## src/rtl/gf180mcu_ws_io_pkg.sv

```systemverilog
// Shared types and defaults for the gf180mcu_ws_io pad-ring power sequencer.
// Holds the sequencer state encoding and the output decode used by the top.
package gf180mcu_ws_io_pkg;

    localparam int unsigned DEB_CYCLES_DEF = 16;
    localparam int unsigned IO_DELAY_DEF   = 8;

    typedef enum logic [2:0] {
        ST_OFF      = 3'd0,
        ST_DEBOUNCE = 3'd1,
        ST_CORE_UP  = 3'd2,
        ST_ON       = 3'd3,
        ST_DOWN     = 3'd4
    } pwr_state_e;

    typedef struct packed {
        logic core_rstn;
        logic io_oe_en;
        logic io_ie_en;
        logic ready;
    } pwr_outs_t;

    // DOWN keeps the core out of reset for one cycle after the pad gates close.
    function automatic pwr_outs_t decode_outs(input pwr_state_e state);
        pwr_outs_t outs;
        outs = '0;
        case (state)
            ST_CORE_UP: begin
                outs.core_rstn = 1'b1;
                outs.io_ie_en  = 1'b1;
            end
            ST_ON: begin
                outs.core_rstn = 1'b1;
                outs.io_ie_en  = 1'b1;
                outs.io_oe_en  = 1'b1;
                outs.ready     = 1'b1;
            end
            ST_DOWN: outs.core_rstn = 1'b1;
            default: outs = '0;
        endcase
        return outs;
    endfunction

endpackage

```

## src/rtl/gf180mcu_ws_io__sync2.sv

```systemverilog
// Two-flop synchroniser for an asynchronous level input, reset to 0.
module gf180mcu_ws_io__sync2 (
    input  logic clk,
    input  logic rst_n,
    input  logic d,
    output logic q
);

    logic meta_q;
    logic sync_q;

    // NOTE: non-blocking so the second stage samples the first stage's pre-edge value.
    always_ff @(posedge clk or negedge rst_n) begin
        if (!rst_n) begin
            meta_q <= 1'b0;
            sync_q <= 1'b0;
        end else begin
            meta_q <= d;
            sync_q <= meta_q;
        end
    end

    assign q = sync_q;

endmodule

```

## src/rtl/gf180mcu_ws_io__pwr_seq.sv

```systemverilog
// Power-up/power-down sequencer for the gf180mcu_ws_io pad ring.
// Optional brownout counter: define GF180MCU_WS_IO_PWR_SEQ_BROWNOUT_EN to build it.
module gf180mcu_ws_io__pwr_seq
    import gf180mcu_ws_io_pkg::*;
#(
    parameter int unsigned DEB_CYCLES = DEB_CYCLES_DEF,
    parameter int unsigned IO_DELAY   = IO_DELAY_DEF,
    parameter int unsigned CNT_W      = 16,
    parameter int unsigned BO_W       = 8
) (
    input  logic            CLK,
    input  logic            RSTN,
    input  logic            PG_DVDD,
    input  logic            PG_VDD,
    output logic            CORE_RSTN,
    output logic            IO_OE_EN,
    output logic            IO_IE_EN,
    output logic            READY,
    output logic [BO_W-1:0] BO_CNT
);

    localparam logic [CNT_W-1:0] DEB_LAST = CNT_W'(DEB_CYCLES - 1);
    localparam logic [CNT_W-1:0] IO_LAST  = CNT_W'(IO_DELAY - 1);

    logic       pg_dvdd_s;
    logic       pg_vdd_s;
    logic       pg;
    pwr_state_e state_q, state_d;
    logic [CNT_W-1:0] cnt_q, cnt_d;
    pwr_outs_t  outs;

    gf180mcu_ws_io__sync2 u_sync_dvdd (
        .clk   (CLK),
        .rst_n (RSTN),
        .d     (PG_DVDD),
        .q     (pg_dvdd_s)
    );

    gf180mcu_ws_io__sync2 u_sync_vdd (
        .clk   (CLK),
        .rst_n (RSTN),
        .d     (PG_VDD),
        .q     (pg_vdd_s)
    );

    assign pg = pg_dvdd_s & pg_vdd_s;

    // NOTE: hold-current defaults first so no path through this block infers a latch.
    always_comb begin
        state_d = state_q;
        cnt_d   = cnt_q;
        case (state_q)
            ST_OFF: begin
                if (pg) begin
                    state_d = ST_DEBOUNCE;
                    cnt_d   = '0;
                end
            end
            ST_DEBOUNCE: begin
                if (!pg) begin
                    state_d = ST_OFF;
                    cnt_d   = '0;
                end else if (cnt_q == DEB_LAST) begin
                    state_d = ST_CORE_UP;
                    cnt_d   = '0;
                end else begin
                    cnt_d = cnt_q + 1'b1;
                end
            end
            ST_CORE_UP: begin
                // Supply loss outranks the terminal count.
                if (!pg) begin
                    state_d = ST_DOWN;
                    cnt_d   = '0;
                end else if (cnt_q == IO_LAST) begin
                    state_d = ST_ON;
                    cnt_d   = '0;
                end else begin
                    cnt_d = cnt_q + 1'b1;
                end
            end
            ST_ON: begin
                if (!pg) begin
                    state_d = ST_DOWN;
                end
            end
            ST_DOWN: begin
                state_d = ST_OFF;
                cnt_d   = '0;
            end
            default: begin
                state_d = ST_OFF;
                cnt_d   = '0;
            end
        endcase
    end

    // NOTE: async reset clears every flop here; nothing in this block is a memory.
    always_ff @(posedge CLK or negedge RSTN) begin
        if (!RSTN) begin
            state_q <= ST_OFF;
            cnt_q   <= '0;
        end else begin
            state_q <= state_d;
            cnt_q   <= cnt_d;
        end
    end

    assign outs      = decode_outs(state_q);
    assign CORE_RSTN = outs.core_rstn;
    assign IO_OE_EN  = outs.io_oe_en;
    assign IO_IE_EN  = outs.io_ie_en;
    assign READY     = outs.ready;

`ifdef GF180MCU_WS_IO_PWR_SEQ_BROWNOUT_EN
    logic [BO_W-1:0] bo_cnt_q, bo_cnt_d;

    always_comb begin
        bo_cnt_d = bo_cnt_q;
        if (state_d == ST_DOWN && state_q != ST_DOWN && bo_cnt_q != '1) begin
            bo_cnt_d = bo_cnt_q + 1'b1;
        end
    end

    always_ff @(posedge CLK or negedge RSTN) begin
        if (!RSTN) begin
            bo_cnt_q <= '0;
        end else begin
            bo_cnt_q <= bo_cnt_d;
        end
    end

    assign BO_CNT = bo_cnt_q;
`else
    assign BO_CNT = '0;
`endif

`ifndef SYNTHESIS
    if (DEB_CYCLES < 1 || IO_DELAY < 1) begin : g_bad_delay
        $error("DEB_CYCLES and IO_DELAY must both be at least 1");
    end
    if (CNT_W < 32 && (DEB_CYCLES > (1 << CNT_W) || IO_DELAY > (1 << CNT_W))) begin : g_bad_cnt_w
        $error("CNT_W too narrow for DEB_CYCLES/IO_DELAY");
    end

    // Pads may only drive while the core is out of reset.
    a_oe_needs_core : assert property (@(posedge CLK) disable iff (!RSTN)
        IO_OE_EN |-> CORE_RSTN);
    a_oe_before_rst : assert property (@(posedge CLK) disable iff (!RSTN)
        $fell(CORE_RSTN) |-> $past(!IO_OE_EN));
`endif

endmodule

```

## config.mk

```make
export PLATFORM = ihp-sg13g2
export DESIGN_NAME = gf180mcu_ws_io__pwr_seq
export DESIGN_NICKNAME = d
export VERILOG_FILES = /design/src/rtl/gf180mcu_ws_io_pkg.sv /design/src/rtl/gf180mcu_ws_io__sync2.sv /design/src/rtl/gf180mcu_ws_io__pwr_seq.sv
export SDC_FILE = /design/constraint.sdc
export NUM_CORES = 1
export LEC_CHECK = 0
export CORE_MARGIN = 30
export CORE_UTILIZATION = 60
export CTS_BUF_LIST = sg13g2_buf_8
export DETAILED_ROUTE_END_ITERATION = 12
export DONT_BUFFER_PORTS = 1
export PLACE_DENSITY = 0.78
export SYNTH_ARGS = -nofsm -noshare
export SYNTH_HDL_FRONTEND = slang
export SYNTH_SLANG_ARGS = --single-unit
```

## constraint.sdc

```tcl
create_clock -name CLK -period 1.2 [get_ports CLK]
set_input_delay 0 -clock CLK [delete_from_list [all_inputs] [get_ports CLK]]
set_output_delay 0 -clock CLK [all_outputs]
set_load 0.005 [all_outputs]
```

Word level (Yosys, flattened, before mapping):

Index checks and enable logic that the tools add are counted.

* bits in registers: 23
* output and inout bits: 12
* word-level logic and storage cells: 40

* add/subtract/negate cells: 1
* equal/unequal tests: 10
* muxes and demuxes: 16
* bitwise operators: 2
* reductions and logical operators: 5

Operator list (number)
* $mux W16: 5
* $pmux W16 S4: 1
* $mux W3: 6
* $add A16 B1 Y16 const B: 1
* $eq A16 B3 Y1 const B: 1
* $eq A16 B4 Y1 const B: 1
* $pmux W3 S4: 1
* $eq A3 B2 Y1 const B: 2
* $ne A3 B3 Y1 const B: 2
* $ne A2 B2 Y1 const B: 2
* $reduce_and A4 Y1: 1
* $eq A3 B1 Y1 const B: 1
* $eq A3 B3 Y1 const B: 1
* $logic_not A3 Y1: 1
* $mux W1: 3
* $reduce_or A3 Y1: 1
* $reduce_and A2 Y1: 1
* $reduce_or A2 Y1: 1
* $and A1 B1 Y1: 1
* $not A1 Y1: 1

Logic depth before layout (Yosys ltp):

Gate-level depths: netlist of the first run.

* depth in word-level cells: 4
* gate-level depth with buffers: 7

Hierarchy:

A second synthesis of the first run with hierarchy kept.

* cells, all modules: 151
* area, all modules: 2420.4 um^2

By module, submodules not included
* gf180mcu_ws_io__pwr_seq: times used 1, cells an instance 147, area each 2224.5 um^2, seq. area each 930.8 um^2
* gf180mcu_ws_io__sync2: times used 2, cells an instance 2, area each 98.0 um^2, seq. area each 98.0 um^2

Least setup slack after synthesis of the first run:

OpenSTA, ideal clock, no wires.

* path type: flip-flop to flip-flop
* start: reg cnt_q[2]
* end: reg cnt_q[14]
* setup time: 0.122 ns
* arrival: 0.924 ns
* data required time: 1.078 ns
* setup slack: 0.155 ns
* cell stages (with the launch flop): 6
* period minus slack after synthesis: 1.045 ns
* cell sequence: dfrbpq_1 -> and4_1 -> buf_4 -> nand4_1 -> nor3_1 -> mux2_1

* cells in the longest elaborated chain, start to end: 4
* elaborated cells on any way between the ends: 8

Ends and longest elaborated chain
* start: declaration: line gf180mcu_ws_io__pwr_seq.sv:29 `logic [CNT_W-1:0] cnt_q, cnt_d;`
* start signal: assignment: line gf180mcu_ws_io__pwr_seq.sv:105 `cnt_q <= cnt_d;`
* $add A16 B1 Y16, or another cell as far along: line gf180mcu_ws_io__pwr_seq.sv:67, gf180mcu_ws_io__pwr_seq.sv:79
* $mux W16 (on tied branches): line gf180mcu_ws_io__pwr_seq.sv:75, gf180mcu_ws_io__pwr_seq.sv:63
* $mux W16 (on tied branches): line gf180mcu_ws_io__pwr_seq.sv:72, gf180mcu_ws_io__pwr_seq.sv:60
* $pmux W16 S4 *: line gf180mcu_ws_io__pwr_seq.sv:52 `case (state_q)`

Mark *: on every way between the ends. The rest lies on a longest branch, timed or not.
A chain may end at the register's enable or synchronous reset.

Worst setup path after layout of the first run:

* start: reg state_q[0]
* end: reg cnt_q[8]

* cells in the longest elaborated chain, start to end: 3
* elaborated cells on any way between the ends: 8

Ends and longest elaborated chain
* start: declaration: line gf180mcu_ws_io__pwr_seq.sv:28 `pwr_state_e state_q, state_d;`
* start signal: assignment: line gf180mcu_ws_io__pwr_seq.sv:104 `state_q <= state_d;`
* $logic_not A3 Y1 / $eq A3 B2 Y1 (equally long branches): line gf180mcu_ws_io__pwr_seq.sv:52
* $ne A2 B2 Y1 (no source line) / $not A1 Y1 (equally long branches)
* $reduce_and A2 Y1 (no source line)

Parallel ways exist; a longest one is shown, timed or not.

==> results of run 1 <==
-- per-layer routing --
layer | global-route usage | wire (um)
Metal2 | 0.09917 | 2321
Metal3 | 0.06546 | 2067
Metal4 | 0.0005700 | 365
Metal5 | 0 | 0
-- layout by cell type (no fill, tap or decap) --
cell type      Yosys  final
dfrbpq_1          23     23
nor3_1            21     21
buf_1             11     20
inv_1             15     16
mux2_1            11     11
nand4_1           10     10
tielo              1      8
nand3_1            7      7
a21oi_1            6      6
a21o_1             5      5
o21ai_1            5      5
and2_1             5      5
nor4_1             5      5
buf_8              2      5
a21oi_2            4      4
a22oi_1            4      4
nor2_1             3      3
nand2_1            3      3
nor3_2             3      3
buf_2              0      3
dlygate4sd3_1      0      3
nor2b_1            2      2
or2_1              2      2
nand3b_1           2      2
xnor2_1            2      2
and4_2             1      2
and3_1             2      2
nand2b_1           2      2
and2_2             1      1
nor2_2             1      1
xor2_1             1      1
or4_1              1      1
and4_1             2      1
-- flip-flops by register name, indices dropped and copies added, names as in the netlist --
name                cells
cnt_q                  16
state_q                 3
u_sync_dvdd.meta_q      1
u_sync_dvdd.q           1
u_sync_vdd.meta_q       1
u_sync_vdd.q            1
-- metrics by stage --
stage          setup slack [ns]  power [mW]  instances  hold WS (ns)  instance area, um2
2_1_floorplan            0.1545       1.125        179       0.03223                2836
3_3_place_gp             0.1030       1.114        177       0.03263                2664
3_5_place_dp            0.01678       1.117        177       0.03256                2664
4_1_cts                 0.01483       1.635        186        0.1915                2836
5_1_grt               0.0009232       1.672        189        0.1943                2863
6_report                0.05311       1.626        189        0.1916                2863
-- power groups by stage --
| stage | registers (mW) | logic [mW] | clock network [mW] |
|---|---|---|---|
| floorplan | 1.06 | 0.0663 | 0 |
| global placement | 1.06 | 0.0550 | 0 |
| detailed placement | 1.06 | 0.0573 | 0 |
| CTS | 1.05 | 0.0730 | 0.512 |
| global route | 1.05 | 0.0869 | 0.535 |
| finish | 1.05 | 0.0789 | 0.497 |
-- cell families after synthesis --
family / share of synthesized area
other cells: 0.002606
mux: 0.07167
compound gates: 0.09506
flops: 0.4046
xor+xnor: 0.01564
simple gates: 0.2665
buf+inv: 0.1440
-- final timing paths --
kind | startpoint | end | slack, ns | depth (start not counted)
worst max register to register | state_q[0]$_DFFE_PN0P_ | cnt_q[8]$_DFFE_PN0P_ | 0.05 | 5
worst min-delay path | u_sync_vdd.meta_q$_DFF_PN0_ | u_sync_vdd.q$_DFF_PN0_ | 0.19 | 0
worst max-delay path | state_q[0]$_DFFE_PN0P_ | cnt_q[8]$_DFFE_PN0P_ | 0.05 | 5
worst min register to register | u_sync_vdd.meta_q$_DFF_PN0_ | u_sync_vdd.q$_DFF_PN0_ | 0.19 | 0
max in group asynchronous | RSTN | cnt_q[15]$_DFFE_PN0P_ | 0.09 | 4
min in group asynchronous | RSTN | cnt_q[9]$_DFFE_PN0P_ | 0.38 | 1
-- what timing repair did --
action                                 CTS  global route
hold buffers                             3             0
setup endpoints to repair                0            11
resized for setup                        0             3
endpoints found under the hold margin   25             0
-- cell type report --
type / instances / share of cell area
inverter: 15 / 0.02852
clock inverter: 1 / 0.001901
timing repair buffer: 26 / 0.07731
clock buffer: 5 / 0.04119
sequential: 23 / 0.3935
tie: 8 / 0.02028
multi-input combinational: 111 / 0.4373
==> metrics.md, run 1 <==
| Metric | Value |
|---|---|
| Remaining DRCs | 0 |
| N_taps | 0 |
| Max frequency | between 800 and 900 MHz |
| Port bufs | 0 |
| 1st-pass router iterations | 4 |
| Peak VDD IR | about 0.0024 V |
| Largest area contributor in the netlist | dfrbpq_1 |
| Most frequent cell after synthesis | dfrbpq_1 |
| Static Leak | between 100 and 150 nW |
| Grt total ovfl | 0 |
| Sw Ratio | 0.1495 |
| Slew headroom | 0.8681 |
| Sequential power share | 0.646 |
| Worst skew pair latency | about 0.14 ns |
| FF+latch area | ~1100 um2 |
| H-tree depth | 2 |
| Final Util | 0.6583 |
| Yosys warnings | 1 |
| Layout cell share with drive strength beyond 1 | 0.1005 |
| Critical Path Source Type | register |
| Initial antenna violation count | 0 |
| Die height | roughly 130 um |
| Slew @ Worst Pin | 0.3306 ns |
| NetSw | between 0.2 and 0.25 mW |
| Top cells by instance count after synthesis | dfrbpq_1 (23), nor3_1 (21), inv_1 (15) |
| Largest delay share family, worst path | compound AO/OA/AOI/OAI gates |
| Fin. Hold Viols | 0 |
| Routability cong. | between 0.5 and 0.6 |
| Final critical-path share of the clock period | 0.9557 |
| Clock skew | slightly below 0.001 ns |
| Post-Syn Instances | 172 |
| Cells along the critical path | or2_1 > o21ai_1 > buf_1 > a21oi_1 > mux2_1 |
| Max cap viols | 0 |
| Arrival time at the worst endpoint | around 1.2 ns |
| Via Count | ~1,300 |
| CP bufs+invs | 1 |
| Crit path largest cell delay | approximately 0.23 ns |
| Power Dens Cells | 568.1 nW/um2 |
| Clock slew seen by the registers of the worst setup and hold paths | about 0.03 ns |
| Avg Vias per Cell | 6.714 |
| DRT iter0 DRCs | 91 |
| Core area | 4349 um2 |
| Post-CTS Setup Inserts | 0 |
| Critical-path maximum fanout | 7 |
| CTS sink cnt | 23 |
| Synth top area cells | dfrbpq_1 (40%), mux2_1 (7.2%), nor3_1 (6.8%) |
| Worst Path Required | between 1 and 1.5 ns |
| Logic pwr share | 0.049 |
| Top_reg_cell synth | dfrbpq_1 |
| Syn Area/Cell | approximately 16 um2 |
| CTS root buf | buf_8 |
| TritonCTS clock tree | built |
| Final Critical Period | ~1.1 ns |
| Post-synthesis register bit count | 23 |
| Die ar. | 16,420 um2 |
| Sum Neg Setup Slack | 0 ns |
| FILL cells | 210 |
| Gr usage total | 0.04036 |
| Cell Int Power | about 1.4 mW |
| Register area share after synthesis | 0.4046 |
| Drt total wl | around 4.8 mm |
| Die Span X | 128.1 um |
| Row count | 17 |
| WL/cell | around 25 um |
| Final antenna-violating net count | 0 |
| Max-fanout violation count | 0 |
| Multi-input gate area in the final layout | ~1300 um2 |
| CTS Buf Count | 5 |
| Critical Path Slowest Stage Cell | buf_1 |
| Netlist cell types | 33 |
| Crit path kind | register to register |
| CP Capture Type | register |
| Antenna cells | 0 |
| Type of the tightest min-delay check | register to register |
| Clk buf depth | 2 |
| Post-DP HPWL | 3.575 mm |
| First-pass GRT wire length | 7.380 mm |
| Clock Power Share | 0.306 |
| # IOs | 16 |
| Pin count of the biggest net entering global routing | 24 |
| Setup violators final | 0 |
| Synth top area share | 0.4046 |
| Area Growth Syn to Fin | 2.801% |
| Final Slew Violations | 0 |
| RSZ-0062 raised after global routing | false |
| Status | complete, no violations |
| Nets | between 150 and 200 |
| Vias in the first global route | around 1,200 |
| Initial core utilization | 0.6404 |
| Mapped cell area | around 2800 um2 |
Power figures use the tool's default switching activity.
==> run 2: changes to the inputs <==
Settings changed: ABC_AREA from default to 1, CORE_AREA from default to 30 30 93 96, CORE_MARGIN 30 to default, CORE_UTILIZATION 60 to default, DIE_AREA from default to 0 0 123 126, PLACE_DENSITY 0.78 to 0.71.
==> metrics.md, run 2 <==
| Metric | Value |
|---|---|
| Die Span X | ~120 um |
| Failing checks | setup timing |
| Slew @ Worst Pin | 0.2356 ns |
| Simple-gate share of the synthesized area | 0.2958 |
| Main combinational cell family by area after synthesis | simple AND/OR/NAND/NOR gates |
| Core area | 4010 um2 |
| Slew headroom | 0.9061 |
| Clock slew seen by the registers of the worst setup and hold paths | around 0.030 ns |
| Most frequent cells in the layout | buf_1 (42), dfrbpq_1 (20), inv_1 (19) |
| Top_reg_cell synth | dfrbpq_1 |
| CTS Buf Count | 5 |
| Netlist cell types | 21 |
| Top cells by instance count after synthesis | dfrbpq_1 (23), inv_1 (20), nor2_1 (20) |
| Power Dens Cells | between 800 and 900 nW/um2 |
| Avg Vias per Cell | between 5 and 6 |
| Routability cong. | 0.5120 |
| Max-fanout violation count | 0 |
| Vias in the first global route | 1,013 |
| Gr usage total | 0.03312 |
| Area Growth Syn to Fin | 28.70% |
| Post-layout instance area | 2653 um2 |
| Largest area contributor in the netlist | dfrbpq_1 |
| DRT iter0 DRCs | 77 |
| Grt total ovfl | 0 |
| Drt total wl | around 3.8 mm |
| CP Capture Type | register |
| Final antenna-violating net count | 0 |
| Biggest regs | cnt_q x16, state_q x3 |
| FF+latch area | 1132 um2 |
| Port bufs | 0 |
| TritonCTS clock tree | built |
| Setup violators final | 6 |
| Crit path kind | register to register |
| Initial core utilization | 0.5140 |
| Die ar. | roughly 15,000 um2 |
| WL/cell | between 15 and 20 um |
| Critical Path Slowest Stage Cell | dfrbpq_2 |
| Mapped cell area | 2061 um2 |
| Cells along the critical path | nand2_2 > nor2b_2 > nand3_1 > nor3_2 > nand4_1 > nor3_2 > nand2_2 > nor2b_2 > nand3_1 > nor2b_1 |
| Worst skew pair latency | about 0.14 ns |
| Initial antenna violation count | 0 |
| Post-DP HPWL | 2.497 mm |
| Final critical-path share of the clock period | 1.113 |
| Peak VDD IR | roughly 0.0068 V |
| Static Leak | 100.3 nW |
| Max reg flops | 16 |
| Mux share of post-synthesis cell area | 0 |
| Synth top area cells | dfrbpq_1 (55%), nor2_1 (7.0%), inv_1 (5.3%) |
| First-pass GRT wire length | slightly below 6 mm |
| N_taps | 0 |
| Largest reg by FF count | cnt_q |
| Commonest non-fill, non-tap cell in the layout | buf_1 |
| Status | complete, but fails checks |
| Max frequency | around 750 MHz |
| Worst Path Required | around 1.2 ns |
| Type of the tightest min-delay check | register to register |
| Nets | approximately 190 |
| H-tree depth | 2 |
| Fin. Hold Viols | 0 |
| Die height | between 100 and 150 um |
| # IOs | 16 |
| Critical Path Source Type | register |
| Critical-path maximum fanout | 4 |
| Antenna cells | 0 |
| FILL cells | approximately 200 |
| CTS sink cnt | 23 |
| Max cap viols | 0 |
| Pin count of the biggest net entering global routing | 24 |
| Arrival time at the worst endpoint | approximately 1.4 ns |
| Layout cell share with drive strength beyond 1 | 0.2094 |
| Final Critical Period | around 1.3 ns |
| Row count | 17 |
| Final Slew Violations | 0 |
| Synth top area share | 0.5467 |
| Post-synthesis register bit count | 23 |
| Complex-gate fraction of the synthesized area | 0.06602 |
| Remaining DRCs | 0 |
| Register area share after synthesis | 0.5467 |
| Via Count | 1,030 |
| Crit path largest cell delay | around 0.19 ns |
| Multi-input gate area in the final layout | approximately 800 um2 |
| Yosys warnings | 1 |
| Final WS setup | -0.1360 ns |
| DP Worst Slack | -0.08592 ns |
| Placement-stage cell area | 2292 um2 |
| 1st-pass router iterations | 4 |
| Clk buf depth | 2 |
| Post-Syn Instances | between 100 and 150 |
| Most frequent cell after synthesis | dfrbpq_1 |
| Clock skew | between 0.003 and 0.004 ns |
| Syn Area/Cell | ~15 um2 |
| RSZ-0062 raised after global routing | true |
| Xor and xnor area share after synthesis | 0 |
| CTS root buf | buf_8 |
run 2: changes by cell type after synthesis, sizes merged, moves of 4 or more:
cell | previous run | this run
nor2 | 4 | 21
nand4 | 10 | 4
inv | 15 | 21
buf | 22 | 9
a21oi | 10 | 5
nor3 | 24 | 11
and2 | 6 | 0
nand2 | 3 | 17
a22oi | 4 | 0
mux2 | 11 | 0
a21o | 5 | 1
run 2: worst paths after layout:
check                                            startpoint                endpoint  slack [ns]  cells after the start
min in group asynchronous                              RSTN    cnt_q[8]$_DFFE_PN0P_        0.47                      2
worst min-delay path            u_sync_vdd.meta_q$_DFF_PN0_  u_sync_vdd.q$_DFF_PN0_        0.20                      0
worst max register to register         cnt_q[0]$_DFFE_PN0P_   cnt_q[15]$_DFFE_PN0P_       -0.14                     10
worst max-delay path                   cnt_q[0]$_DFFE_PN0P_   cnt_q[15]$_DFFE_PN0P_       -0.14                     10
worst min register to register  u_sync_vdd.meta_q$_DFF_PN0_  u_sync_vdd.q$_DFF_PN0_        0.20                      0
max in group asynchronous                              RSTN    cnt_q[6]$_DFFE_PN0P_        0.42                      3
run 2: cell type report:
class / instances / area share
Timing Repair Buffer: 49 / 0.1491
Inverter: 21 / 0.04651
Clock inverter: 3 / 0.006156
Sequential cell: 23 / 0.4268
Clock buffer: 5 / 0.04446
Multi-Input combinational cell: 82 / 0.3051
Tie cell: 8 / 0.02189
run 2: cells by family (layout without fill, tap and decap cells):
kind of cell / count (synthesis) / in the layout
DFF: 23 / 23
and+or+nand+nor: 68 / 68
buffers and inverters: 30 / 78
other: 1 / 8
AOI/OAI and AO/OA: 14 / 14
run 2: stage by stage:
stage                     hold WS, ns  utilization  setup TNS, ns  std cells  total power, mW
after floorplan               0.03223            -        -0.2386        143            1.474
after global placement        0.03255       0.5715       -0.08805        166            1.638
after detailed placement      0.03254       0.5715        -0.4238        166            1.646
after CTS                      0.1977       0.6434        -0.5612        188            2.189
after global routing           0.1979       0.6615         -1.592        191            2.355
final                          0.1960       0.6615        -0.6964        191            2.257
run 2: power by group:
group / internal (mW) / switching, mW
sequential: 1.15 / 0.0465
clock: 0.315 / 0.190
combinational: 0.206 / 0.346
total: 1.67 / 0.582
run 2: timing repair:
item	in CTS	in global routing
setup endpoints to repair	8	16
hold endpoints to repair	25	0
setup buffers	11	5
pin swaps	6	10
hold buffers	3	0
resized for setup	6	12
run 2: critical path: cells and delay by family (launching register included):
kind             cells  cell delay, ns
flip-flops           1            0.19
AND/OR/NAND/NOR     10            1.05
run 2: routing by layer:
metal   track usage  vias to the layer above  wire, um
Metal5            0                        -         0
Metal4    0.0005976                        0       245
Metal3      0.04998                       39      1538
Metal2      0.08664                      442      2020
Metal1            -                      549         -
==> run 3: changes to the inputs <==
Settings changed: CORE_AREA 30 30 93 96 to 18 18 81 84, DIE_AREA 0 0 123 126 to 0 0 99 102.
==> metrics.md, run 3 (synthesis results as in run 2) <==
| Metric | Value |
|---|---|
| Status | complete, but fails checks |
| Failing checks | setup timing |
| Slew @ Worst Pin | between 0.2 and 0.25 ns |
| Drt total wl | roughly 3.6 mm |
| Clock skew | 0.004984 ns |
| Antenna cells | 0 |
| Slew headroom | 0.9068 |
| Area Growth Syn to Fin | 27.99% |
| Clock slew seen by the registers of the worst setup and hold paths | approximately 0.030 ns |
| Placement-stage cell area | between 2000 and 2500 um2 |
| N_taps | 0 |
| Avg Vias per Cell | between 5 and 6 |
| Routability cong. | 0.4679 |
| CP Capture Type | register |
| CTS root buf | buf_8 |
| H-tree depth | 2 |
| Port bufs | 0 |
| Arrival time at the worst endpoint | 1.37 ns |
| Worst reg-to-reg setup slack | -0.14 ns |
| Initial core utilization | 0.5140 |
| Max cap viols | 0 |
| Peak VDD IR | ~0.0076 V |
| Commonest non-fill, non-tap cell in the layout | buf_1 |
| Core area | 4010 um2 |
| CTS Buf Count | 5 |
| Layout cell share with drive strength beyond 1 | 0.2181 |
| TritonCTS clock tree | built |
| # IOs | 16 |
| Final WS setup | -0.1381 ns |
| Vias in the first global route | roughly 1,000 |
| Worst Path Required | roughly 1.2 ns |
| Die ar. | a little over 10,000 um2 |
| Final critical-path share of the clock period | 1.115 |
| Final Slew Violations | 0 |
| Crit path kind | register to register |
| RSZ-0062 raised after global routing | true |
| Sum Neg Setup Slack | -0.5570 ns |
| WL/cell | 19.15 um |
| Max reg flops | 16 |
| Post-layout instance area | 2638 um2 |
| 1st-pass router iterations | 5 |
| Die Span X | approximately 100 um |
| Remaining DRCs | 0 |
| Via Count | 1,017 |
| First-pass GRT wire length | between 5 and 6 mm |
| Clk buf depth | 2 |
| Initial antenna violation count | 0 |
| Max frequency | approximately 750 MHz |
| Type of the tightest min-delay check | register to register |
| Worst skew pair latency | around 0.14 ns |
| Final antenna-violating net count | 0 |
| Row count | 17 |
| Critical-path maximum fanout | 4 |
| Setup violators final | 7 |
| Max-fanout violation count | 0 |
| Die height | roughly 100 um |
| Nets | ~190 |
| Biggest regs | cnt_q x16, state_q x3 |
| DRT iter0 DRCs | 39 |
| CTS sink cnt | 23 |
| Fin. Hold Viols | 0 |
| Post-DP HPWL | approximately 2.5 mm |
| Power Dens Cells | roughly 850 nW/um2 |
| Static Leak | around 100 nW |
| Critical Path Source Type | register |
| Largest reg by FF count | cnt_q |
| Gr usage total | 0.05257 |
| Final Critical Period | ~1.3 ns |
| Pin count of the biggest net entering global routing | 24 |
| Most frequent cells in the layout | buf_1 (39), inv_1 (19), dfrbpq_1 (19) |
| Grt total ovfl | 0 |
run 3: critical path, cell delays in order, from the launching register on:
cell and delay [ns]:
dfrbpq_2 0.19, nand2_2 0.06, nor2b_2 0.06, nand3_1 0.12, nor3_2 0.11, nand4_1 0.18, nor3_2 0.14, nand2_2 0.09
nor2b_2 0.11, nand3_1 0.09, nor2b_1 0.09
run 3: cell type report:
type / count / area [um2]
repair buffers: 46 / 368.3
multi-input cells: 82 / 820.1
inverters: 21 / 123.4
fillers: 207 / 1372
tie cells: 8 / 58.06
clock inverters: 3 / 16.33
clock buffers: 5 / 117.9
flip-flops and latches: 23 / 1134
run 3: worst paths after layout:
path	start	end	cells after the start
setup / recovery	cnt_q[0]$_DFFE_PN0P_	cnt_q[15]$_DFFE_PN0P_	10
hold / removal	u_sync_vdd.meta_q$_DFF_PN0_	u_sync_vdd.q$_DFF_PN0_	0
setup reg to reg	cnt_q[0]$_DFFE_PN0P_	cnt_q[15]$_DFFE_PN0P_	10
hold reg to reg	u_sync_vdd.meta_q$_DFF_PN0_	u_sync_vdd.q$_DFF_PN0_	0
max in group asynchronous	RSTN	cnt_q[4]$_DFFE_PN0P_	3
min in group asynchronous	RSTN	state_q[1]$_DFFE_PN0P_	2
run 3: layer usage:
| metal | share of wire | wire length, um | GRT usage | up-vias |
|---|---|---|---|---|
| Metal5 | 0 | 0 | 0 | - |
| Metal4 | 0.031 | 110 | 0 | 0 |
| Metal3 | 0.41 | 1477 | 0.07878 | 28 |
| Metal2 | 0.56 | 2013 | 0.1373 | 442 |
| Metal1 | - | - | - | 547 |
run 3: metrics by stage:
stage / utilization / hold WS [ns] / std cells / power, mW / worst slack, ns
2_1_floorplan: - / 0.03223 / 143 / 1.474 / -0.09364
3_3_place_gp: 0.5733 / 0.03238 / 167 / 1.657 / -0.02785
6_report: 0.6579 / 0.1976 / 188 / 2.236 / -0.1381
3_5_place_dp: 0.5733 / 0.03238 / 167 / 1.676 / -0.1030
4_1_cts: 0.6267 / 0.2001 / 181 / 2.215 / -0.1012
5_1_grt: 0.6579 / 0.2037 / 188 / 2.341 / -0.2765
run 3: what timing repair did:
item | in CTS | in global routing
hold endpoints to repair | 25 | 0
endpoints found under the setup margin | 7 | 14
setup buffers | 3 | 4
pin swaps | 3 | 10
gates resized for setup | 3 | 15
hold buffers | 3 | 0
run 3: report_power, final:
part           switching (mW)  internal, mW
clock network           0.195         0.315
logic                   0.318         0.207
registers              0.0443          1.16
